[src/rtl/interrupt_request_controller.sv]
`default_nettype none
// ============================================================================
// Module      : interrupt_request_controller
// Description : Initiator side of the processor interrupt interface. External
//               IRQ lines are edge-detected into pending bits and filtered by
//               a software mask. The lowest-index eligible line wins. The block
//               sends a one-cycle 'interrupt' pulse to jump control and then
//               blocks further interrupts until RET is decoded.
// Ports       : clk        - system clock, rising edge
//               reset      - asynchronous, active-low; clears all state
//               irq_in     - request lines (level, synchronous to clk)
//               mask_we    - mask register write enable
//               mask_wdata - new mask value (1 blocks the line)
//               ins        - decode-stage instruction (RET: ins[19:15]=10000)
//               pc_mux_sel - control transfer taken this cycle
//               interrupt  - one-cycle request pulse to jump control
//               int_id     - index of the line being / last serviced
//               in_service - high from the pulse until RET retires the ISR
//               pending    - latched request bits
//               irq_mask   - current mask register
// Revision    : 1.0 - initial release
// ============================================================================
module interrupt_request_controller #(
   parameter int NUM_IRQ = 4,
   parameter int ID_W    = 2
) (
   input  logic               clk,
   input  logic               reset,
   input  logic [NUM_IRQ-1:0] irq_in,
   input  logic               mask_we,
   input  logic [NUM_IRQ-1:0] mask_wdata,
   input  logic [19:0]        ins,
   input  logic               pc_mux_sel,
   output logic               interrupt,
   output logic [ID_W-1:0]    int_id,
   output logic               in_service,
   output logic [NUM_IRQ-1:0] pending,
   output logic [NUM_IRQ-1:0] irq_mask
);

   localparam logic [1:0] S_IDLE    = 2'd0;
   localparam logic [1:0] S_FIRE    = 2'd1;
   localparam logic [1:0] S_SERVICE = 2'd2;

   localparam logic [4:0] RET_OPCODE = 5'b10000;

   logic [1:0]         state_q,      state_d;
   logic [NUM_IRQ-1:0] irq_prev_q;
   logic [NUM_IRQ-1:0] pending_q,    pending_d;
   logic [NUM_IRQ-1:0] irq_mask_q,   irq_mask_d;
   logic [ID_W-1:0]    int_id_q,     int_id_d;
   logic               interrupt_q,  interrupt_d;
   logic               in_service_q, in_service_d;

   logic [NUM_IRQ-1:0] rise;
   logic [NUM_IRQ-1:0] elig;
   logic [NUM_IRQ-1:0] winner_oh;
   logic [ID_W-1:0]    winner_id;
   logic               ret_seen;
   logic               fire;
   logic               ins_unused;

   // Only the opcode field of the decode-stage instruction matters here.
   assign ins_unused = ^ins[14:0];

   assign rise     = irq_in & ~irq_prev_q;
   assign elig     = pending_q & ~irq_mask_q;
   assign ret_seen = (ins[19:15] == RET_OPCODE);

   // Walk from the top index down so the lowest set index is what remains.
   always_comb begin
      winner_id = '0;
      winner_oh = '0;
      for (int i = NUM_IRQ - 1; i >= 0; i--) begin
         if (elig[i]) begin
            winner_id    = ID_W'(i);
            winner_oh    = '0;
            winner_oh[i] = 1'b1;
         end
      end
   end

   // A taken control transfer or a RET in decode defers the request so jump
   // control never captures a mid-transfer PC.
   assign fire = (state_q == S_IDLE) && (|elig) && !pc_mux_sel && !ret_seen;

   always_comb begin
      state_d      = state_q;
      int_id_d     = int_id_q;
      interrupt_d  = interrupt_q;
      in_service_d = in_service_q;
      irq_mask_d   = mask_we ? mask_wdata : irq_mask_q;

      // A rise on the winner in its ack cycle must survive, so set wins.
      pending_d = (pending_q & ~(fire ? winner_oh : '0)) | rise;

      case (state_q)
         S_IDLE: begin
            if (fire) begin
               state_d     = S_FIRE;
               int_id_d    = winner_id;
               interrupt_d = 1'b1;
            end
         end
         S_FIRE: begin
            state_d      = S_SERVICE;
            interrupt_d  = 1'b0;
            in_service_d = 1'b1;
         end
         S_SERVICE: begin
            if (ret_seen) begin
               state_d      = S_IDLE;
               in_service_d = 1'b0;
            end
         end
         default: begin
            state_d      = S_IDLE;
            interrupt_d  = 1'b0;
            in_service_d = 1'b0;
         end
      endcase
   end

   always_ff @(posedge clk or negedge reset) begin
      if (!reset) begin
         state_q      <= S_IDLE;
         irq_prev_q   <= '0;
         pending_q    <= '0;
         irq_mask_q   <= '1;
         int_id_q     <= '0;
         interrupt_q  <= 1'b0;
         in_service_q <= 1'b0;
      end else begin
         state_q      <= state_d;
         irq_prev_q   <= irq_in;
         pending_q    <= pending_d;
         irq_mask_q   <= irq_mask_d;
         int_id_q     <= int_id_d;
         interrupt_q  <= interrupt_d;
         in_service_q <= in_service_d;
      end
   end

   assign interrupt  = interrupt_q;
   assign int_id     = int_id_q;
   assign in_service = in_service_q;
   assign pending    = pending_q;
   assign irq_mask   = irq_mask_q;

endmodule
`default_nettype wire

[config.mk]
export PLATFORM = ihp-sg13g2
export DESIGN_NAME = interrupt_request_controller
export DESIGN_NICKNAME = d
export VERILOG_FILES = /design/src/rtl/interrupt_request_controller.sv
export SDC_FILE = /design/constraint.sdc
export NUM_CORES = 1
export LEC_CHECK = 0
export BUFFER_PORTS_ARGS = -buffer_cell sg13g2_buf_1
export CORE_MARGIN = 20
export CORE_UTILIZATION = 31
export CTS_CLUSTER_DIAMETER = 50
export DETAILED_ROUTE_END_ITERATION = 12
export GPL_TIMING_DRIVEN = 0
export PLACE_DENSITY_LB_ADDON = 0.12
export SYNTH_ARGS = -nofsm -noshare
export SYNTH_HDL_FRONTEND = slang
export SYNTH_SLANG_ARGS = --single-unit
[constraint.sdc]
create_clock -name clk -period 1.1 [get_ports clk]
set_input_delay 0.165 -clock clk [delete_from_list [all_inputs] [get_ports clk]]
set_output_delay 0.165 -clock clk [all_outputs]
set_load 0.05 [all_outputs]
Yosys cells after proc, flatten, opt, wreduce, memory -nomap -nowiden:

Cells that the tools add are included.
W data, S select, Z words.

* reductions and logical operators: 11
* bitwise gates (word level): 9
* equal/unequal tests: 5
* muxes and demuxes: 16

Operators by type and width (count)
* $mux W4: 5
* $and A4 B4 Y4: 3
* $mux W2: 6
* $not A4 Y4: 3
* $reduce_and A2 Y1: 4
* $pmux W2 S3: 1
* $eq A5 B5 Y1 const B: 1
* $ne A2 B2 Y1 const B: 2
* $or A4 B4 Y4: 1
* $reduce_or A4 Y1: 1
* $logic_and A1 B1 Y1: 3
* $pmux W1 S3: 1
* $eq A2 B1 Y1 const B: 1
* $eq A2 B2 Y1 const B: 1
* $logic_not A1 Y1: 2
* $logic_not A2 Y1: 1
* $mux W1: 2
* $not A1 Y1: 2
* $pmux W1 S2: 1

* bits of input ports: 32
* word-level logic and storage cells: 48
* flip-flop bits (word level): 18
* output and inout bits: 12

Logic depth before layout (Yosys ltp):

* depth in word-level cells: 10
* mapped depth: 4
* depth with buffers taken out: 4

Worst setup path before layout:

No wires, ideal clock.

* kind: reg2reg
* from: register pending_q[1], in the netlist pending[1]
* to: register pending_q[3], in the netlist pending[3]
* arrival: 829 ps
* slack: 152 ps
* cell stages (with the launch flop): 5
* period minus slack after synthesis: 948 ps
* path through: dfrbpq_1 a22oi_1 nand4_1 or2_1 a21o_1

* word-level cells in the longest chain between the ends: 9

RTL lines
* start: declaration: RTL line 49 `logic [NUM_IRQ-1:0] pending_q, pending_d;`
* start signal: assignment: RTL line 136 `pending_q <= pending_d;`
* $and A4 B4 Y4 (*): RTL line 67 `assign elig = pending_q & ~irq_mask_q;`
* $reduce_or A4 Y1: RTL line 85 `assign fire = (state_q == S_IDLE) && (|elig) && !pc_mux_sel && !ret_seen;`
* $logic_and A1 B1 Y1 (3 in series): RTL line 85
* $mux W4 (*): RTL line 95 `pending_d = (pending_q & ~(fire ? winner_oh : '0)) | rise;`
* $not A4 Y4 (*): RTL line 95
* $and A4 B4 Y4 (*): RTL line 95
* $or A4 B4 Y4 (*): RTL line 95
* named net pending_d[3]: RTL line 49

Mark *: on every way through the listed nets, which the timed path passes. The rest lies on a longest branch.
A chain may end at the register's enable or synchronous reset.

Worst setup path after layout:

* from: register state_q[0]
* to: register pending_q[3], in the netlist pending[3]

* word-level cells in the longest chain between the ends: 8

RTL lines
* start: declaration: RTL line 47 `logic [1:0] state_q, state_d;`
* start signal: assignment: RTL line 134 `state_q <= state_d;`
* $logic_not A2 Y1: RTL line 85
* $logic_and A1 B1 Y1 (3 in series): RTL line 85
* $mux W4: RTL line 95
* $not A4 Y4: RTL line 95
* $and A4 B4 Y4: RTL line 95
* $or A4 B4 Y4: RTL line 95
* named net pending_d[3]: RTL line 49

The timed path passes the listed nets, and every way through them passes these cells.

==> flow_metrics.tcl <==
set metrics [dict create \
    netlist_top_cells_area "dfrbpq_1 66%, a21oi_1 6.1%, o21ai_1 4.1%" \
    critPathCaptureType "flip-flop" \
    initial_core_util_pct 33.96 \
    peakVddDrop_mv 4.828 \
    path_clk_slew_ps 60 \
    crit_path_cell_trace "or3_1, a21o_2, or2_1, a21o_1" \
    clockRootBuffer "buf_2" \
    drcViolationCount 0 \
    htreeDepth 2 \
    cts.sinks 18 \
    grt_pass1_vias 625 \
    syn_nets 102 \
    syn-instance-count 70 \
    port_buffers 28 \
    postSynthAreaPerCell_sq_um 19.15 \
    first_pass_iters 4 \
    synth_most_common_cell "dfrbpq_1" \
    overflow 0 \
    dieHeight_um 105.8 \
    arrival_ps 990 \
    via_count 574 \
    dieArea_sq_mm 0.01119 \
    worstPathMaxFanout 6 \
    postCtsSetupBuffers 0 \
    finalCritPeriodShare_pct 82.46 \
    numCtsBuffers 5 \
    reg2reg_slack_ps 190 \
    reg2reg_to "pending[3]" \
    dpl-instance-area_sq_mm 0.001566 \
    grt_pass1_wl_um 4039 \
    clock.fmax_ghz 1.103 \
    final_area_sq_mm 0.001622 \
    place.gp.congestion 0.5173 \
    clockBufferDepth 2 \
    synth-main-ff-cell "dfrbpq_1" \
    skew_ps 6.293 \
    status "finished, final reports clean" \
    reg2reg_from "state_q[0]" \
    antenna_found_initial 0 \
    rsz0062_at_grt "no" \
    powerDensity_mw_per_mm2 1129 \
    syn_to_final_growth_pct 20.97 \
    worstSetupEndpoint "pending[3]" \
    fillers 269 \
    synthTopCellsByCount "18 x dfrbpq_1, 9 x a21oi_1, 8 x inv_1, 6 x nor2_1, 6 x o21ai_1" \
    finalNetCount 140 \
    floorplan.rows 16 \
    grt_max_degree 9 \
    fin_crit_ps 907.0 \
    synth_seq_area_share_pct 65.77 \
    synth_cell_types 18 \
    n_antenna_cell 0 \
    worstSkewPairLatency_ps 180 \
    tapCellCount 0 \
    netlist_area_sq_mm 0.001341 \
    holdCritPathClass "in2reg" \
    fin_setup_tns_ps 0 \
    crit_path_top_delay_cell "dfrbpq_1" \
    ios 44 \
    required_ps 1180 \
    cap_violations 0 \
    grt_usage_pct 3.557 \
    relSlewSlack_pct 90.98 \
    routed_wirelength_um 2529 \
    drive_gt1_share_pct 6.481 \
    vias_per_cell 5.315 \
    timing_worst_setup_path_type "reg2reg" \
    synth.top_cell.area_share_pct 65.77 \
    yosys_warnings 1 \
    crit_start "state_q[0]" \
    cts_hold_buffers 0 \
    dp_hpwl_um 2095 \
    leakage_nw 148.0 \
    r2r_cells 4 \
    finalMaxSlewViolations 0 \
    core_area_sq_mm 0.003948 \
    drv_fanout 0 \
    post_cts_resize_count 0 \
    tightestPinTransition_ps 226.2 \
    yosysTopAreaCell "dfrbpq_1" \
    finalSetupViolCount 0 \
    chipWidth_um 105.8 \
    cts_tree "built" \
    hold_viol 0 \
    routedWlPerCell_um 23.42 \
    postRouteAntennaNets 0 \
    start_kind "flip-flop" \
    ys_ff_latch 18 \
    cpPeakStageDelay_ps 220 \
    drtIter0Drc 16 \
]
## worst min path at each step
stage	startpoint	end	slack [ps]	depth (start not counted)
2_1_floorplan	irq_in[0]	irq_prev_q[0]	200	0
3_3_place_gp	irq_prev_q[0]	pending[0]	250	1
3_5_place_dp	irq_prev_q[0]	pending[0]	250	1
4_1_cts	irq_in[3]	irq_prev_q[3]	60	1
5_1_grt	irq_in[0]	irq_prev_q[0]	50	1
6_report	irq_in[3]	irq_prev_q[3]	70	1
## stage by stage
stage | util, % | setup WS (ps) | instances | total power, mW | hold WS [ps]
floorplan | - | 151.5 | 70 | 1.484 | 197.2
global placement | 39.11 | 161.5 | 98 | 1.616 | 249.3
detailed placement | 39.66 | 167.8 | 101 | 1.620 | 252.0
CTS | 41.08 | 184.8 | 108 | 1.855 | 59.08
global route | 41.08 | 138.2 | 108 | 1.928 | 46.83
finish | 41.08 | 193.0 | 108 | 1.831 | 70.31
## worst max-delay path: cells and delay by family, from the launching register on
family	cells	cell delay, ps
AND/OR/NAND/NOR	2	290
AO/OA/AOI/OAI	2	280
flip-flops	1	220
## routing by layer
layer | track usage [%] | wire [um]
Metal4 | 0 | 17
Metal3 | 6.182 | 1273
Metal5 | 0 | 0
Metal2 | 8.293 | 1237
## cell type report
| cell class | instances | area [sq um] | share of cell area (%) |
|---|---|---|---|
| clock buffer | 5 | 45.36 | 2.796 |
| timing repair buffer | 31 | 225.0 | 13.87 |
| multi-input combinational | 44 | 415.5 | 25.62 |
| sequential | 18 | 881.8 | 54.36 |
| inverter | 8 | 43.55 | 2.685 |
| clock inverter | 2 | 10.89 | 0.6711 |
## sequential cells by signal, indices dropped and copies added (netlist names)
register	flops
interrupt	1
pending	4
irq_mask	4
irq_prev_q	4
int_id	2
state_q	2
in_service	1
## where the power goes
part / internal (mW) / switching, mW / total [mW]
Clock: 0.0957 / 0.140 / 0.236
Sequential: 1.07 / 0.0665 / 1.13
Combinational: 0.136 / 0.327 / 0.463
## kinds of logic (layout without fill, tap and decap cells)
logic type,after synthesis,in the layout,share of synthesized area (%)
compound gates,19,19,13.94
mux,1,1,1.489
simple gates,24,24,15.56
flops,18,18,65.77
buf+inv,8,46,3.248
## layout by cell type, fill, tap and decap left out, drive strengths merged
master  instances
nor2b           3
buf            36
nand4           2
a22oi           1
nor2            6
mux2            1
nor3            2
and3            1
nand2b          1
inv            10
o21ai           6
or2             1
a21o            3
a21oi           9
or3             1
nand2           5
nand3           2
dfrbpq         18
No activity file was read; power rests on OpenSTA's default activity.
